==> src/rtl/grid_arbiter.sv <==
// grid_arbiter: round-robin req/grant owner of the single-port grid memory.
//   Requester 0 = level loader (read/write), 1 = grid renderer (read-only),
//   2 = raytracer (read-only). Ownership is held while the owner keeps req
//   high; a release costs one dead cycle before the next grant.
// Ports:
//   clock, reset          : system clock, synchronous active-high reset
//   req[2:0]              : request/hold line per requester
//   r0_x/r0_y/r0_write/r0_in, r1_x/r1_y, r2_x/r2_y : requester address/data
//   grant[2:0]            : registered one-hot owner
//   rd_valid[2:0]         : grid_out holds data for requester i's previous address
//   grid_x/grid_y/grid_write/grid_in : grid memory pins
//   busy                  : any grant bit set
module grid_arbiter #(
    parameter int X_W = 6,
    parameter int Y_W = 5,
    parameter int D_W = 3
) (
    input  logic           clock,
    input  logic           reset,
    input  logic [2:0]     req,
    input  logic [X_W-1:0] r0_x,
    input  logic [Y_W-1:0] r0_y,
    input  logic           r0_write,
    input  logic [D_W-1:0] r0_in,
    input  logic [X_W-1:0] r1_x,
    input  logic [Y_W-1:0] r1_y,
    input  logic [X_W-1:0] r2_x,
    input  logic [Y_W-1:0] r2_y,
    output logic [2:0]     grant,
    output logic [2:0]     rd_valid,
    output logic [X_W-1:0] grid_x,
    output logic [Y_W-1:0] grid_y,
    output logic           grid_write,
    output logic [D_W-1:0] grid_in,
    output logic           busy
);

    typedef enum logic {IDLE, OWN} state_t;

    state_t     state;
    logic [1:0] last_owner;
    logic [1:0] winner;
    logic       owner_holds;

    // Round-robin search starting just after the previous owner, so the
    // previous owner only wins again when nobody else is asking.
    always_comb begin
        winner = last_owner;
        for (int k = 3; k >= 1; k--) begin
            int c;
            c = (int'(last_owner) + k) % 3;
            if (req[c]) winner = 2'(c);
        end
    end

    assign owner_holds = |(grant & req);

    always_ff @(posedge clock) begin
        if (reset) begin
            state      <= IDLE;
            grant      <= 3'b000;
            last_owner <= 2'd2;
            rd_valid   <= 3'b000;
        end else begin
            // Memory read is registered: data for this cycle's address of an
            // active read shows up next cycle. Writes produce no read data.
            rd_valid <= grant & req & ~{2'b00, r0_write};
            case (state)
                IDLE: begin
                    if (|req) begin
                        grant      <= 3'b001 << winner;
                        last_owner <= winner;
                        state      <= OWN;
                    end
                end
                OWN: begin
                    // Others' requests are ignored while the owner holds.
                    if (!owner_holds) begin
                        grant <= 3'b000;
                        state <= IDLE;
                    end
                end
                default: state <= IDLE;
            endcase
        end
    end

    always_comb begin
        grid_x     = '0;
        grid_y     = '0;
        grid_in    = '0;
        grid_write = 1'b0;
        if (grant[0]) begin
            grid_x     = r0_x;
            grid_y     = r0_y;
            grid_in    = r0_in;
            // Suppress the write once reset is sampled, even though the
            // registered grant only clears at the coming edge.
            grid_write = r0_write & req[0] & ~reset;
        end else if (grant[1]) begin
            grid_x = r1_x;
            grid_y = r1_y;
        end else if (grant[2]) begin
            grid_x = r2_x;
            grid_y = r2_y;
        end
    end

    assign busy = |grant;

endmodule

==> config.mk <==
export PLATFORM = asap7
export DESIGN_NAME = grid_arbiter
export DESIGN_NICKNAME = d
export VERILOG_FILES = /design/src/rtl/grid_arbiter.sv
export SDC_FILE = /design/constraint.sdc
export NUM_CORES = 1
export LEC_CHECK = 0
export BUFFER_PORTS_ARGS = -buffer_cell BUFx2_ASAP7_75t_R
export CORE_MARGIN = 0.5
export CORE_UTILIZATION = 35
export CORNER = BC
export CTS_CLUSTER_DIAMETER = 30
export DETAILED_ROUTE_END_ITERATION = 10
export GPL_TIMING_DRIVEN = 0
export PLACE_DENSITY = 0.74
export SLEW_MARGIN = 20
export SYNTH_ARGS = -nofsm -noshare
export SYNTH_HDL_FRONTEND = slang
export SYNTH_SLANG_ARGS = --single-unit
==> constraint.sdc <==
# times in ps, capacitances in fF
create_clock -name clock -period 147 [get_ports clock]
set_input_delay 29.4 -clock clock [delete_from_list [all_inputs] [get_ports clock]]
set_output_delay 29.4 -clock clock [all_outputs]
set_load 0.5 [all_outputs]
==> asap7_excerpts/config.mk <==
# Excerpt of asap7/config.mk
# A value set with ?= is a default, which the design's own settings replace.
export DONT_USE_CELLS          = *x1p*_ASAP7* *xp*_ASAP7*
export DONT_USE_CELLS          += SDF* ICG*
export IO_PLACER_H             ?= M4
export IO_PLACER_V             ?= M5
export PLACE_DENSITY ?= 0.60
export MIN_ROUTING_LAYER       ?= M2
export MIN_CLK_ROUTING_LAYER   ?= M4
export MAX_ROUTING_LAYER       ?= M7
==> asap7_excerpts/tech.lef <==
# Excerpt of asap7/lef/asap7_tech_1x_201209.lef
LAYER M1
  TYPE ROUTING ;
  DIRECTION VERTICAL ;
  PITCH 0.036 ;
  WIDTH 0.018 ;
END M1
LAYER M2
  TYPE ROUTING ;
  DIRECTION HORIZONTAL ;
  WIDTH 0.018 ;
  PITCH 0.045 0.036 ;
END M2
LAYER M3
  TYPE ROUTING ;
  DIRECTION VERTICAL ;
  PITCH 0.036 ;
  WIDTH 0.018 ;
END M3
LAYER M4
  TYPE ROUTING ;
  DIRECTION HORIZONTAL ;
  PITCH 0.048 ;
  WIDTH 0.024 ;
END M4
LAYER M5
  TYPE ROUTING ;
  DIRECTION VERTICAL ;
  PITCH 0.048 ;
  WIDTH 0.024 ;
END M5
LAYER M6
  TYPE ROUTING ;
  DIRECTION HORIZONTAL ;
  PITCH 0.064 ;
  WIDTH 0.032 ;
END M6
LAYER M7
  TYPE ROUTING ;
  DIRECTION VERTICAL ;
  PITCH 0.064 ;
  WIDTH 0.032 ;
  TYPE ROUTING ;
  DIRECTION VERTICAL ;
END M7
# Excerpt of asap7/lef/asap7sc7p5t_28_R_1x_220121a.lef
SITE asap7sc7p5t
  CLASS CORE ;
  SIZE 0.054 BY 0.270 ;
END asap7sc7p5t
==> asap7_excerpts/setRC.tcl <==
# Excerpt of asap7/setRC.tcl
# Resistance in kohm and capacitance in fF, per um of wire. Final timing uses extracted values instead.
set_layer_rc -layer M2 -resistance 4.62311E-02 -capacitance 1.84542E-01
set_layer_rc -layer M3 -resistance 3.63251E-02 -capacitance 1.53955E-01
set_layer_rc -layer M4 -resistance 2.03083E-02 -capacitance 1.89434E-01
set_layer_rc -layer M5 -resistance 1.93005E-02 -capacitance 1.71593E-01
set_layer_rc -layer M6 -resistance 1.18619E-02 -capacitance 1.76146E-01
set_layer_rc -layer M7 -resistance 1.25311E-02 -capacitance 1.47030E-01
set_wire_rc -signal -resistance 3.23151E-02 -capacitance 1.73323E-01
set_wire_rc -clock -resistance 5.13971E-02 -capacitance 1.44549E-01
==> asap7_excerpts/cells.lib <==
/* Excerpt of the cell library that the flow read, with its values unchanged. Cells: for some kinds
   of gate, the type with the most total area after synthesis (run 1). It also covers part of the
   worst setup path after layout (run 1). Some of that path's arcs have their delay table, with only
   the index points near the path's slews and loads. Where several tables fit an arc's edges, the
   slowest sets its delay; tables that set no delay on this path are left out. The other tables are
   samples, cut to their first index points. All files have the units and conditions of the first.
   Other cells, attributes and tables are omitted. */
/* asap7/lib/NLDM/asap7sc7p5t_AO_RVT_FF_nldm_211120.lib.gz */
library (asap7sc7p5t_AO_RVT_FF_nldm_211120) {
  delay_model : table_lookup;
  capacitive_load_unit (1,ff);
  leakage_power_unit : "1pW";
  time_unit : "1ps";
  voltage_unit : "1V";
  nom_temperature : 0;
  nom_voltage : 0.77;
  operating_conditions (PVT_0P77V_0C) {
    process : 1;
    temperature : 0;
    voltage : 0.77;
  }
  lu_table_template (delay_template_7x7_x1) {
    variable_1 : input_net_transition;
    variable_2 : total_output_net_capacitance;
  }
  cell (AO221x1_ASAP7_75t_R) {
    area : 0.1458;
    leakage_power () {
      value : 77.6341;
    }
    pin (Y) {
      direction : output;
      function : "(A1 * A2) + (B1 * B2) + (C)";
      max_capacitance : 46.08;
      timing () {
        related_pin : "B2";
        timing_sense : positive_unate;
        timing_type : combinational;
        when : "(A1 * !A2 * B1 * !C)";
        cell_rise (delay_template_7x7_x1) {
          index_1 ("5, 10");
          index_2 ("0.72, 1.44");
          values ( \
            "16.7791, 19.3836", \
            "17.6585, 20.2573" \
          );
        }
      }
    }
    pin (A1) {
      direction : input;
      capacitance : 0.524398;
      rise_capacitance : 0.51688;
      fall_capacitance : 0.524398;
    }
    pin (A2) {
      direction : input;
      capacitance : 0.490212;
      rise_capacitance : 0.487368;
      fall_capacitance : 0.490212;
    }
    pin (B1) {
      direction : input;
      capacitance : 0.570435;
      rise_capacitance : 0.570421;
      fall_capacitance : 0.570435;
    }
    pin (B2) {
      direction : input;
      capacitance : 0.537586;
      rise_capacitance : 0.537586;
      fall_capacitance : 0.532511;
    }
    pin (C) {
      direction : input;
      capacitance : 0.534412;
      rise_capacitance : 0.526688;
      fall_capacitance : 0.534412;
    }
  }
}
/* asap7/lib/NLDM/asap7sc7p5t_INVBUF_RVT_FF_nldm_220122.lib.gz */
library (asap7sc7p5t_INVBUF_RVT_FF_nldm_211120) {
  lu_table_template (delay_template_7x7_x1) {
    variable_1 : input_net_transition;
    variable_2 : total_output_net_capacitance;
  }
  cell (BUFx6f_ASAP7_75t_R) {
    area : 0.1458;
    pin (Y) {
      direction : output;
      function : "A";
      max_capacitance : 184.32;
      timing () {
        related_pin : "A";
        timing_sense : positive_unate;
        timing_type : combinational;
        cell_rise (delay_template_7x7_x1) {
          index_1 ("5, 10, 20");
          index_2 ("2.88, 5.76");
          values ( \
            "11.1796, 12.8783", \
            "12.7552, 14.4453", \
            "15.2904, 17.0001" \
          );
        }
      }
    }
    pin (A) {
      direction : input;
      capacitance : 1.33316;
      rise_capacitance : 1.33316;
      fall_capacitance : 1.32962;
    }
  }
  cell (INVx2_ASAP7_75t_R) {
    area : 0.05832;
    pin (Y) {
      direction : output;
      function : "!A";
      max_capacitance : 92.16;
      timing () {
        related_pin : "A";
        timing_sense : negative_unate;
        timing_type : combinational;
        cell_rise (delay_template_7x7_x1) {
          index_1 ("20, 40");
          index_2 ("1.44, 2.88");
          values ( \
            "8.25895, 11.2629", \
            "10.978, 14.9511" \
          );
        }
      }
    }
    pin (A) {
      direction : input;
      capacitance : 1.32045;
      rise_capacitance : 1.31949;
      fall_capacitance : 1.32045;
    }
  }
}
/* asap7/lib/NLDM/asap7sc7p5t_OA_RVT_FF_nldm_211120.lib.gz */
library (asap7sc7p5t_OA_RVT_FF_nldm_211120) {
  lu_table_template (delay_template_7x7_x1) {
    variable_1 : input_net_transition;
    variable_2 : total_output_net_capacitance;
  }
  cell (OA21x2_ASAP7_75t_R) {
    area : 0.10206;
    leakage_power () {
      value : 118.393;
    }
    pin (Y) {
      direction : output;
      function : "(A1 * B) + (A2 * B)";
      max_capacitance : 92.16;
      timing () {
        related_pin : "B";
        timing_sense : positive_unate;
        timing_type : combinational;
        when : "(A1 * !A2)";
        cell_rise (delay_template_7x7_x1) {
          index_1 ("5, 10, 20");
          index_2 ("1.44, 2.88, 5.76");
          values ( \
            "16.2206, 18.7715, 23.1502", \
            "17.1387, 19.688, 24.067", \
            "18.9316, 21.4773, 25.8598" \
          );
        }
      }
    }
    pin (A1) {
      direction : input;
      capacitance : 0.618357;
      rise_capacitance : 0.61012;
      fall_capacitance : 0.618357;
    }
    pin (A2) {
      direction : input;
      capacitance : 0.64849;
      rise_capacitance : 0.64849;
      fall_capacitance : 0.648421;
    }
    pin (B) {
      direction : input;
      capacitance : 0.636321;
      rise_capacitance : 0.636321;
      fall_capacitance : 0.629252;
    }
  }
}
/* asap7/lib/NLDM/asap7sc7p5t_SEQ_RVT_FF_nldm_220123.lib */
library (asap7sc7p5t_SEQ_RVT_FF_nldm_220123) {
  power_lut_template (passive_power_template_7x1) {
    variable_1 : input_transition_time;
  }
  cell (DFFHQNx1_ASAP7_75t_R) {
    area : 0.2916;
    leakage_power () {
      value : 150.698;
    }
    pin (QN) {
      direction : output;
      function : "IQN";
      max_capacitance : 46.08;
    }
    pin (CLK) {
      direction : input;
      capacitance : 0.52201;
      rise_capacitance : 0.517449;
      fall_capacitance : 0.52201;
      internal_power () {
        when : "(!D * !QN)";
        fall_power (passive_power_template_7x1) {
          index_1 ("5, 10");
          values ( \
            "0.729938, 0.724046" \
          );
        }
      }
    }
    pin (D) {
      direction : input;
      capacitance : 0.62135;
      rise_capacitance : 0.62135;
      fall_capacitance : 0.619256;
    }
    ff (IQN,IQNN) {
      clocked_on : "CLK";
      next_state : "!D";
    }
  }
}
### Word level (Yosys, flattened, before mapping)

Cells that the tools add are included.

| operators by class | value |
|---|---|
| add/subtract/negate cells | 3 |
| reductions and logical operators | 5 |
| multiplexer cells | 26 |
| $lt $le $gt $ge | 3 |
| div/mod/pow operators | 3 |
| shift-type cells | 1 |
| eq/ne operators | 2 |
| bitwise operators | 7 |

Operators with widths:

| kind | number |
|---|---|
| 32-bit by 4-bit < comparator with 1-bit output (second input constant) | 3 |
| 32-bit by 3-bit remainder unit with 32-bit output (second input constant) | 3 |
| 6-bit 2-to-1 mux | 3 |
| 5-bit 2-to-1 mux | 3 |
| 1-bit 2-to-1 mux | 9 |
| 3-bit 2-to-1 mux | 3 |
| 3-bit OR reduction | 3 |
| 2-bit by 2-bit adder with 3-bit output (second input constant) | 2 |
| 3-bit bitwise AND | 2 |
| 1-bit binary-select mux with 2-bit select | 3 |
| 2-bit 2-to-1 mux | 3 |
| 3-bit case mux with 2 select lines | 1 |
| 2-bit != test (second input constant) | 2 |
| 2-bit AND reduction | 2 |
| 2-bit by 1-bit adder with 3-bit output (second input constant) | 1 |
| 1-bit NOT with 3-bit output | 1 |
| 1-bit by 2-bit left shift with 3-bit output (first input constant) | 1 |
| 1-bit bitwise AND | 2 |
| 1-bit NOT | 2 |
| 1-bit case mux with 2 select lines | 1 |

| word-level totals | value |
|---|---|
| input bits | 42 |
| logic and storage cells | 54 |
| flip-flop bits (word level) | 9 |

### Logic depth before layout (Yosys ltp)

Gate-level depths: netlist (run 1).

| depth | value |
|---|---|
| depth after elaboration | 11 |
| gate-level depth with buffers | 5 |
| gate-level depth less buffers | 4 |

### Worst setup path after synthesis (run 1)

OpenSTA, ideal clock, no wires.

| path | value |
|---|---|
| path kind | register to output |
| start point | register grant[0] |
| end point | output grid_x[0] |
| arrival | 122.2 ps |
| stages on the path, launching flop included | 5 |
| path slack | -4.6 ps |
| path through | DFFHQNx1 INVx1 BUFx2 AO221x1 OA21x2 |

| between the ends | value |
|---|---|
| word-level cells in the longest chain between the ends | 1 |

Ends and longest elaborated chain:

| item | line | source |
|---|---|---|
| start, declared | 29 | `output logic [2:0] grant,` |
| start signal, assigned | 71 | `grant <= 3'b001 << winner;` |
| 6-bit 2-to-1 mux | 93 | `if (grant[0]) begin` |
| end, declared | 31 | `output logic [X_W-1:0] grid_x,` |

Every way passes these cells.

### Final worst setup path (run 1)

| path | value |
|---|---|
| start point | register grant[2] |
| end point | output grid_x[2] |

| between the ends | value |
|---|---|
| word-level cells in the longest chain between the ends | 3 |

Ends and longest elaborated chain:

| item | line | source |
|---|---|---|
| 6-bit 2-to-1 mux | 103 | `end else if (grant[2]) begin` |
| 6-bit 2-to-1 mux | 100 | `end else if (grant[1]) begin` |
| 6-bit 2-to-1 mux | 93 |  |

Every way passes these cells.

### Use of the excerpt's cells after synthesis (run 1)

Instances and area:

| library cell | number | area (um^2) |
|---|---|---|
| DFFHQNx1 | 9 | 2.624 |
| AO221x1 | 12 | 1.750 |
| OA21x2 | 12 | 1.225 |
| BUFx6f | 2 | 0.292 |
| INVx2 | 1 | 0.058 |
| types not in the excerpt (16) | 53 | 4.534 |
| all cells | 89 | 10.483 |

### Cell delays on the worst setup path of the routed design (run 1)

Loads are pin plus wire capacitance. Wire resistance can move a delay away from a plain table lookup.

| launch | value |
|---|---|
| path kind | register to output |
| launch clock arrival | 29.0 ps |

Arcs:

| library cell | pins | transitions | wire delay to the input (ps) | input transition (ps) | output load (fF) | arc delay (ps) |
|---|---|---|---|---|---|---|
| DFFHQNx1 | CLK -> QN | rise -> fall | 0.0 | 15.1 | 2.27 | 41.9 |
| INVx2 | A -> Y | fall -> rise | 0.2 | 22.1 | 1.89 | 9.5 |
| AND2x4 | B -> Y | rise -> rise | 0.1 | 11.4 | 3.46 | 16.3 |
| BUFx6f | A -> Y | rise -> rise | 0.2 | 9.6 | 4.06 | 13.2 |
| AO221x1 | B2 -> Y | rise -> rise | 0.6 | 7.8 | 0.70 | 17.2 |
| OA21x2 | B -> Y | rise -> rise | 0.1 | 9.5 | 1.12 | 16.4 |
| BUFx3 | A -> Y | rise -> rise | 0.2 | 8.0 | 0.71 | 11.7 |

| at the end point | value |
|---|---|
| arrival | 156.5 ps |
| required time | 117.6 ps |
| path slack | -38.9 ps |

==> results of run 1 <==
-- timing repair --
item	CTS	global route
cloned	1	1
endpoints found under the setup margin	18	18
setup buffers	5	5
resized for setup	35	12
pin swaps	11	0
-- cell families after synthesis --
kind of cell           share of synthesized area (%)
AO/OA/AOI/OAI                                   44.1
AND/OR/NAND/NOR                                 19.2
buffers and inverters                           11.7
flip-flops                                      25.0
-- final timing paths --
path | startpoint | to | slack (ps)
setup reg to reg | grant[1] | grant[0] | 3
setup / recovery | grant[2] | grid_x[2] | -39
hold / removal | req[0] | rd_valid[0] | 11
hold reg to reg | state | last_owner[1] | 61
-- stage by stage --
step / utilization, % / hold slack [ps]
finish: 65.1 / 10.8
global route: 65.1 / 10.9
CTS: 61.9 / 10.2
detailed placement: 55.4 / 43.2
global placement: 55.4 / 43.1
floorplan: - / 32.3
-- critical path: stages, from the launching register on --
cell and delay [ps]:
DFFHQNx1 42, INVx2 10, AND2x4 16, BUFx6f 13
AO221x1 17, OA21x2 16, BUFx3 12
-- cell usage in the layout, fill, tap and decap left out, types with 5 or more instances in the layout --
master,synthesis,final
AND3x1,5,5
AO221x1,12,12
BUFx2,3,47
BUFx3,1,20
BUFx6f,2,15
DFFHQNx1,9,8
INVx1,13,11
OA21x2,12,12
-- cell type report --
| cell class | count | area, µm² |
|---|---|---|
| tap | 40 | 1.17 |
| fill | 130 | 10.2 |
| multi-input combinational | 60 | 6.93 |
| buffer | 6 | 0.802 |
| timing repair buffer | 73 | 6.34 |
| sequential | 9 | 2.64 |
| inverter | 14 | 0.671 |
| clock buffer | 4 | 0.452 |
-- metal layers --
metal / wire length [µm] / vias up / GRT usage (%)
M7: 0 / - / 0
M6: 0 / 0 / 0
M5: 11 / 0 / 1.65
M4: 51 / 24 / 3.21
M3: 134 / 93 / 16.9
M2: 106 / 555 / 19.8
M1: - / 481 / -
-- synthesized netlist by cell type --
master / number
BUFx2: 3
NAND2x1: 4
NOR2x1: 3
OA21x2: 12
OAI22x1: 1
BUFx3: 1
OR3x1: 1
INVx2: 1
AND3x1: 5
AND2x2: 8
INVx1: 13
OA211x2: 2
AO221x1: 12
OAI21x1: 2
AO22x1: 2
AO21x1: 3
OR2x6: 1
AO32x1: 1
AO32x2: 3
DFFHQNx1: 9
BUFx6f: 2
-- sequential cells by signal, summed over array words and instances, names as in the netlist --
signal and count:
rd_valid 3, state 1, last_owner 2, grant 3
-- power by group through the flow --
stage,Clock (W),Combinational [W],Sequential [W]
6_report,0.000108,0.000196,0.000112
5_1_grt,0.000110,0.000203,0.000113
4_1_cts,0.000109,0.000180,0.000112
3_5_place_dp,0,0.000152,0.000115
3_3_place_gp,0,0.000151,0.000115
2_1_floorplan,0,0.0000950,0.000114
==> metrics.md, run 1 <==
| Metric | Value |
|---|---|
| Outcome | finished, violations left |
| Violated checks | negative setup slack |
| Maxcap violations | 0 |
| Core ar. | roughly 29 µm² |
| Die Y | about 6.5 µm |
| NetSw | around 0.00011 W |
| Pre-CTS setup slack | -21.6 ps |
| Tcrit/Tclk final | 126% |
| Cells after Synth | 89 |
| Routed length per instance | roughly 1.5 µm |
| P_int | about 0.00030 W |
| I/O pin total | 64 |
| Vias post-DR | between 1000 and 1500 |
| Clock period minus worst slack | about 190 ps |
| ANT cells | 0 |
| Final setup violation count | 16 |
| Nets | 209 |
| Worst Slack Setup Final | -38.9 ps |
| CP Capture Type | output port |
| CTS Buffer Depth | 2 |
| Final WL | between 300 and 400 µm |
| P_leak | 13.1 nW |
| CTS tree | done |
| TritonRoute pass-1 iters | 4 |
| Routed Antenna Nets | 0 |
| DP HPWL | between 200 and 250 µm |
| Hold Path Stages | 2 |
| Placed cell count | between 150 and 200 |
| Worst skew pair latency | 29 ps |
| Detailed Route Iter0 Violations | 31 |
| Htree depth | 1 |
| Global Route Usage Sum | about 8.5% |
| Synth area leaders | DFFHQNx1 (25%), AO221x1 (17%), OA21x2 (12%) |
| Hold Crit Class | primary input to flip-flop |
| Sink Count | 9 |
| Area leader, netlist | DFFHQNx1 |
| First-pass GRT wire length | 472 µm |
| Vias per Instance | about 5.6 |
| Share of total power in the clock network | 25.9% |
| Number of global-route vias before repair | ~1100 |
| Register share of total power | 27.0% |
| Final non-filler cell total | approximately 210 |
| Gate power share | 47.1% |
| Gr ovfl total | 0 |
| Relative slew margins | between 80% and 90% |
| Pwr dens | between 20000 and 25000 nW/µm² |
| Max VDD drop | around 11000 µV |
| Synth unique cells | 21 |
| Synth top area share | between 20 and 30% |
| Worst-Margin Slew | 43.8 ps |
| CP required | ~120 ps |
| Final Slew Violations | 0 |
| Synthesized flop and latch total | 9 |
| Total Power | just over 0.0004 W |
| Worst-case reg-to-reg path depth | 5 |
| Placed cell areas | about 16 µm² |
| Largest net degree at the start of global routing | 11 |
| Setup Total Neg Slack | -512 ps |
| Syn Std Cell Area | 10.5 µm² |
| YS warnings | 1 |
| Sequential area share after synthesis | roughly a quarter |
| Area grow syn2layout | 81.2% |
| CTS Hold Bufs | 0 |
| WS Path Type | flip-flop to output port |
| Root buffer cell | BUFx2 |
| Critical path fanouts, max | 5 |
| DRC | 0 |
| Num CTS Buffers | 3 |
| Row cnt | 20 |
| GPL Wtd Cong | 0.476 |
| Worst-path clk slew | ~15 ps |
| Final Instance Area | ~19 µm² |
| Share of layout cells above drive strength 1 | 68.7% |
| Sw Ratio | between 20% and 30% |
| Die width | 6.47 µm |
| Synth Net Count | about 130 |
| RSZ-0062 raised after global routing | yes |
| CP Data Arrival Time | between 150 and 200 ps |
| Mean Syn Cell Area | ~0.12 µm² |
| Die area | approximately 42 µm² |
| Initial Utilization | 35.9% |
| Skew final | 2.30 ps |
| Port-buffer cells | 61 |
| Crit path launch type | flip-flop |
| Hold Fails Final Rpt | 0 |
| F_max | approximately 5400 MHz |
Power figures use the tool's default switching activity.
==> run 2: changes to the inputs <==
--- a/config.mk
+++ b/config.mk
@@ -6,13 +6,15 @@
 export NUM_CORES = 1
 export LEC_CHECK = 0
 export BUFFER_PORTS_ARGS = -buffer_cell BUFx2_ASAP7_75t_R
+export CELL_PAD_IN_SITES_DETAIL_PLACEMENT = 1
+export CELL_PAD_IN_SITES_GLOBAL_PLACEMENT = 1
 export CORE_MARGIN = 0.5
-export CORE_UTILIZATION = 35
+export CORE_UTILIZATION = 26
 export CORNER = BC
 export CTS_CLUSTER_DIAMETER = 30
 export DETAILED_ROUTE_END_ITERATION = 10
 export GPL_TIMING_DRIVEN = 0
-export PLACE_DENSITY = 0.74
+export PLACE_DENSITY_LB_ADDON = 0.1
 export SLEW_MARGIN = 20
 export SYNTH_ARGS = -nofsm -noshare
 export SYNTH_HDL_FRONTEND = slang
==> metrics.md, run 2 (synthesis gave the netlist of run 1 again) <==
| Metric | Value |
|---|---|
| Number of global-route vias before repair | 1201 (+8.4%) |
| P_int | 0.000263 W (-14%) |
| Share of layout cells above drive strength 1 | 68.1% (-0.58 points) |
| Most common cell after layout, fill and taps aside | BUFx2 |
| Die Y | 7.35 µm (+14%) |
| Clock period minus worst slack | 185 ps (-1.40 ps) |
| Root buffer cell | BUFx2 |
| Violated checks | negative setup slack |
| Detailed Route Iter0 Violations | 16 (-48%) |
| Outcome | finished, violations left |
| Worst path max stage delay | 42 ps (about the same) |
| Worst r2r src | grant[1] |
| CP Buf/Inv Count | 3 (unchanged) |
| RSZ-0062 raised after global routing | yes |
| First-pass GRT wire length | 493 µm (+4.4%) |
| Final Slew Violations | 0 (unchanged) |
| Worst r2r dst | grant[0] |
| Routed length per instance | 1.61 µm (+9.3%) |
| R2R Setup Slk | 4 ps (about the same) |
| Die area | 54.0 µm² (+29%) |
| CP max-delay cell | DFFHQNx1 |
| Initial Utilization | 26.9% (-9.0 points) |
| CP Data Arrival Time | 155 ps (about the same) |
| Global Route Usage Sum | 7.49% (-1.0 points) |
| Largest delay share family, worst path | flip-flops |
| DRC | 0 (unchanged) |
| Routed Antenna Nets | 0 (unchanged) |
| Die width | 7.35 µm (+14%) |
| Hold Path Origin | req[0] |
| Share of total power in the clock network | 18.7% (-7.2 points) |
| Worst-case reg-to-reg path depth | 5 (unchanged) |
| Max VDD drop | 5270 µV (-52%) |
| Skew final | 1.56 ps (-0.737 ps) |
| Row cnt | 23 (+15%) |
| Num CTS Buffers | 3 (unchanged) |
| Critical path fanouts, max | 5 (unchanged) |
| Worst-Margin Slew | 44.0 ps (+0.148 ps) |
| Port-buffer cells | 61 (unchanged) |
| Gate power share | 51.0% (+3.9 points) |
| Relative slew margins | 86.3% (about the same) |
| GPL Wtd Cong | 0.479 (+0.76%) |
| Final Instance Area | 18.5 µm² (-2.5%) |
| CP cell instances | INVx2 > AND2x4 > BUFx6f > AO221x1 > OA21x2 > BUFx3 |
| Pwr dens | 20000 nW/µm² (-8.4%) |
| CTS Buffer Depth | 2 (unchanged) |
| Tcrit/Tclk final | 126% (-0.95 points) |
| DP HPWL | 259 µm (+19%) |
| Worst-path clk slew | 14 ps (about the same) |
| I/O pin total | 64 (unchanged) |
| WS Path Type | flip-flop to output port |
| Largest regs | grant (3), rd_valid (3), last_owner (2) |
| CP Capture Type | output port |
| Crit path launch type | flip-flop |
| NetSw | 0.000108 W (-2.4%) |
| Area grow syn2layout | 76.6% |
| CP required | 118 ps (about the same) |
| Hold Crit Class | primary input to flip-flop |
| Maxcap violations | 0 (unchanged) |
| Register share of total power | 30.3% (+3.3 points) |
| Vias per Instance | 5.84 (+4.3%) |
| Htree depth | 1 (unchanged) |
| TritonRoute pass-1 iters | 2 (-2) |
| Final setup violation count | 16 (unchanged) |
| Gr ovfl total | 0 (unchanged) |
| Hold EP | rd_valid[0] |
| Sink Count | 9 (unchanged) |
| Setup Total Neg Slack | -490 ps (+21.8 ps) |
| Most frequent cells in the layout | BUFx2 (48), BUFx3 (21), AO221x1 (12), OA21x2 (12) |
| F_max | 5420 MHz (+0.76%) |
| P_leak | 12.2 nW (-6.7%) |
| Nets | 206 (-1.4%) |
| Final WL | 336 µm (+11%) |
| Sw Ratio | 29.2% (+2.5 points) |
| Placed cell areas | 16.3 µm² (+1.1%) |
| Vias post-DR | 1220 (+5.8%) |
| CTS Hold Bufs | 0 (unchanged) |
| Fillers | 304 (+130%) |
| Hold Fails Final Rpt | 0 (unchanged) |
| CTS tree | done |
| ANT cells | 0 (unchanged) |
| Core ar. | 38.9 µm² (+33%) |
| Largest net degree at the start of global routing | 11 (unchanged) |
| Worst Slack Setup Final | -37.5 ps (+1.40 ps) |
| Hold Path Stages | 2 (unchanged) |
| Worst skew pair latency | 28 ps (about the same) |
## run 2: changes by cell type in the layout (fill, tap and decap cells not counted), sizes merged
| cell | change |
|---|---|
| BUF | -3 |
## run 2: cell type report
type | count | area (µm²) | area share, %
multi-input cells | 60 | 6.93 | 37.4
repair buffers | 70 | 5.85 | 31.6
flip-flops and latches | 9 | 2.64 | 14.3
well taps | 46 | 1.34 | 7.24
plain buffers | 6 | 0.802 | 4.33
inverters | 14 | 0.671 | 3.62
clock buffers | 4 | 0.292 | 1.57
## run 2: timing repair
item | CTS | global route
setup buffers | 5 | 2
cloned | 1 | 1
resized for setup | 35 | 8
pin swaps | 11 | 0
setup endpoints to repair | 18 | 18
## run 2: power by group through the flow
stage / Clock [W] / Combinational [W] / Sequential, W
6_report: 0.0000694 / 0.000189 / 0.000112
2_1_floorplan: 0 / 0.0000950 / 0.000114
3_3_place_gp: 0 / 0.000153 / 0.000115
4_1_cts: 0.0000702 / 0.000182 / 0.000112
3_5_place_dp: 0 / 0.000154 / 0.000115
5_1_grt: 0.0000738 / 0.000197 / 0.000113
## run 2: worst max-delay path by stage
stage                  start  depth (start not counted)         to
floorplan           grant[2]                          5  grid_y[0]
global placement    grant[0]                          5  grid_x[2]
detailed placement  grant[0]                          5  grid_x[2]
CTS                 grant[2]                          6  grid_x[2]
global route        grant[2]                          6  grid_x[0]
finish              grant[2]                          6  grid_x[0]
## run 2: per-layer routing
layer  vias up  GRT usage [%]  wire length, µm
M7           -              0                0
M4          31           2.28               29
M2         620           15.1              128
M1         475              -                -
M5           0           4.15               22
M3          94           15.1              156
M6           0              0                0
## run 2: stage by stage
stage | total power (W) | cells | util, % | hold slack (ps) | setup WS, ps
5_1_grt | 0.000384 | 209 | 47.6 | 10.9 | -42.6
2_1_floorplan | 0.000209 | 89 | - | 32.3 | 0.984
3_3_place_gp | 0.000268 | 196 | 41.9 | 43.2 | -20.8
4_1_cts | 0.000364 | 206 | 46.4 | 11.5 | -37.9
6_report | 0.000371 | 209 | 47.6 | 11.7 | -37.5
3_5_place_dp | 0.000269 | 196 | 41.9 | 43.6 | -21.5
==> run 3: changes to the inputs <==
--- a/config.mk
+++ b/config.mk
@@ -14,7 +14,7 @@
 export CTS_CLUSTER_DIAMETER = 30
 export DETAILED_ROUTE_END_ITERATION = 10
 export GPL_TIMING_DRIVEN = 0
-export PLACE_DENSITY_LB_ADDON = 0.1
+export PLACE_DENSITY = 0.77
 export SLEW_MARGIN = 20
 export SYNTH_ARGS = -nofsm -noshare
 export SYNTH_HDL_FRONTEND = slang
==> metrics.md, run 3 (synthesis gave the netlist of run 1 again) <==
| Metric | Value |
|---|---|
| Outcome | finished, violations left |
| Violated checks | negative setup slack |
| Levels on crit path | 6 (unchanged) |
| Relative slew margins | 85.5% (-0.73 points) |
| CTS Hold Bufs | 0 (unchanged) |
| Total Power | 0.000379 W (+2.2%) |
| Vias post-DR | 1236 (+1.3%) |
| Hold Fails Final Rpt | 0 (unchanged) |
| Largest regs | grant (3), rd_valid (3), last_owner (2) |
| ANT cells | 0 (unchanged) |
| Global routing's busiest layer | M3 |
| Routed Antenna Nets | 0 (unchanged) |
| Initial Utilization | 26.9% (unchanged) |
| DRC | 0 (unchanged) |
| GPL Wtd Cong | 0.545 (+14%) |
| CP Capture Type | output port |
| F_max | 5270 MHz (-2.8%) |
| Global Route Usage Sum | 7.99% (+0.49 points) |
| Core ar. | 38.9 µm² (unchanged) |
| Final Slew Violations | 0 (unchanged) |
| Nets | 208 (+0.97%) |
| Final WL | 377 µm (+12%) |
| TritonRoute pass-1 iters | 3 (+1) |
| Fillers | 294 (-3.3%) |
| Most common cell after layout, fill and taps aside | BUFx2 |
| Routed length per instance | 1.79 µm (+11%) |
| Critical path fanouts, max | 5 (unchanged) |
| Num CTS Buffers | 3 (unchanged) |
| Worst-Margin Slew | 46.3 ps (+2.33 ps) |
| Max VDD drop | 3490 µV (-34%) |
| Most frequent cells in the layout | BUFx2 (48), BUFx3 (21), BUFx6f (13), AO221x1 (12), OA21x2 (12) |
| First-pass GRT wire length | 520 µm (+5.5%) |
| Grt M3 use | 18.3% (+3.2 points) |
| Clock period minus worst slack | 190 ps (+5.40 ps) |
| Largest net degree at the start of global routing | 11 (unchanged) |
| CP cell instances | INVx2 > AND2x4 > BUFx6f > AO221x1 > OA21x2 > BUFx3 |
| Worst-path clk slew | 13 ps (about the same) |
| Worst path max stage delay | 42 ps (about the same) |
| Detailed Route Iter0 Violations | 7 (-9) |
| Worst-case reg-to-reg path depth | 5 (unchanged) |
| Tcrit/Tclk final | 129% (+3.7 points) |
| Setup Total Neg Slack | -548 ps (-58.5 ps) |
| CTS Buffer Depth | 2 (unchanged) |
| M2 Usage GRT | 14.4% (-0.69 points) |
| Die area | 54.0 µm² (unchanged) |
| Vias per Instance | 5.86 (+0.35%) |
| Skew final | 1.48 ps (-0.0830 ps) |
| Share of layout cells above drive strength 1 | 68.5% (+0.39 points) |
| Crit path launch type | flip-flop |
| Hold WS | 12.2 ps (+0.498 ps) |
| WS Path Type | flip-flop to output port |
| Final setup violation count | 16 (unchanged) |
| Die width | 7.35 µm (unchanged) |
| R2R Setup Slk | 7 ps (+3 ps) |
| Row cnt | 23 (unchanged) |
| CTS tree | done |
| Largest delay share family, worst path | flip-flops |
| Gr ovfl total | 0 (unchanged) |
| DP HPWL | 269 µm (+3.8%) |
| Global Route M4 Usage | 3.34% (+1.1 points) |
| Hold Crit Class | primary input to flip-flop |
| Htree depth | 1 (unchanged) |
| Maxcap violations | 0 (unchanged) |
| Area grow syn2layout | 79.4% |
| Die Y | 7.35 µm (unchanged) |
| Critical Path End | grid_y[4] |
| Pwr dens | 20200 nW/µm² (+0.65%) |
| Port-buffer cells | 61 (unchanged) |
| CP Data Arrival Time | 161 ps (+5 ps) |
| Worst skew pair latency | 29 ps (about the same) |
| I/O pin total | 64 (unchanged) |
| CP Buf/Inv Count | 3 (unchanged) |
| CP max-delay cell | DFFHQNx1 |
| CP required | 118 ps (about the same) |
| RSZ-0062 raised after global routing | yes |
| Worst Slack Setup Final | -42.9 ps (-5.40 ps) |
| Number of global-route vias before repair | 1178 (-1.9%) |
| Worst setup startpoint | grant[2] |
| Root buffer cell | BUFx2 |
| P_leak | 12.6 nW (+3.2%) |
| Worst r2r src | grant[1] |
| Sink Count | 9 (unchanged) |
| Worst r2r dst | grant[0] |
-- run 3: cell count changes in the layout (fill, tap and decap cells not counted) --
cell,change
BUFx6f,+2
-- run 3: stage by stage --
step           instance area [µm²]  std cells  worst slack [ps]  utilization (%)
3_3_place_gp                  16.3        196             -20.9             41.9
2_1_floorplan                 10.5         89             0.984                -
5_1_grt                       18.8        211             -47.2             48.4
6_report                      18.8        211             -42.9             48.4
3_5_place_dp                  16.3        196             -23.4             41.9
4_1_cts                       18.0        205             -41.0             46.2
-- run 3: worst register-to-register path, stage by stage (launching register included) --
cell,delay [ps]
DFFHQNx1,46
INVx2,11
BUFx6f,15
AO22x1,21
OA21x2,19
AO32x2,26
-- run 3: power breakdown --
group	switching (W)	internal, W
Sequential	0.00000995	0.000103
Clock	0.0000333	0.0000360
Combinational	0.0000688	0.000129
Total	0.000112	0.000267
-- run 3: area by class of cell --
class / instances / area [µm²] / area share [%]
timing repair buffer: 72 / 6.14 / 32.6
clock buffer: 4 / 0.292 / 1.55
sequential: 9 / 2.64 / 14.0
multi-input combinational: 60 / 6.93 / 36.8
inverter: 14 / 0.671 / 3.57
buffer: 6 / 0.802 / 4.26
tap: 46 / 1.34 / 7.13
-- run 3: worst min path at each step --
stage | to | cells past startpoint | startpoint
2_1_floorplan | rd_valid[2] | 1 | req[2]
3_3_place_gp | rd_valid[0] | 2 | req[0]
6_report | rd_valid[0] | 2 | req[0]
3_5_place_dp | rd_valid[0] | 2 | req[0]
5_1_grt | rd_valid[0] | 2 | req[0]
4_1_cts | rd_valid[0] | 2 | req[0]
-- run 3: routing by layer --
metal | vias to the layer above | routed length [µm]
M1 | 479 | -
M2 | 631 | 127
M3 | 108 | 176
M4 | 18 | 64
M5 | 0 | 8
M6 | 0 | 0
M7 | - | 0
-- run 3: repair_timing --
action / 4_1_cts / 5_1_grt
setup buffers: 4 / 5
gates cloned: 1 / 1
pin swaps: 11 / 1
resized for setup: 36 / 10
endpoints found under the setup margin: 18 / 18
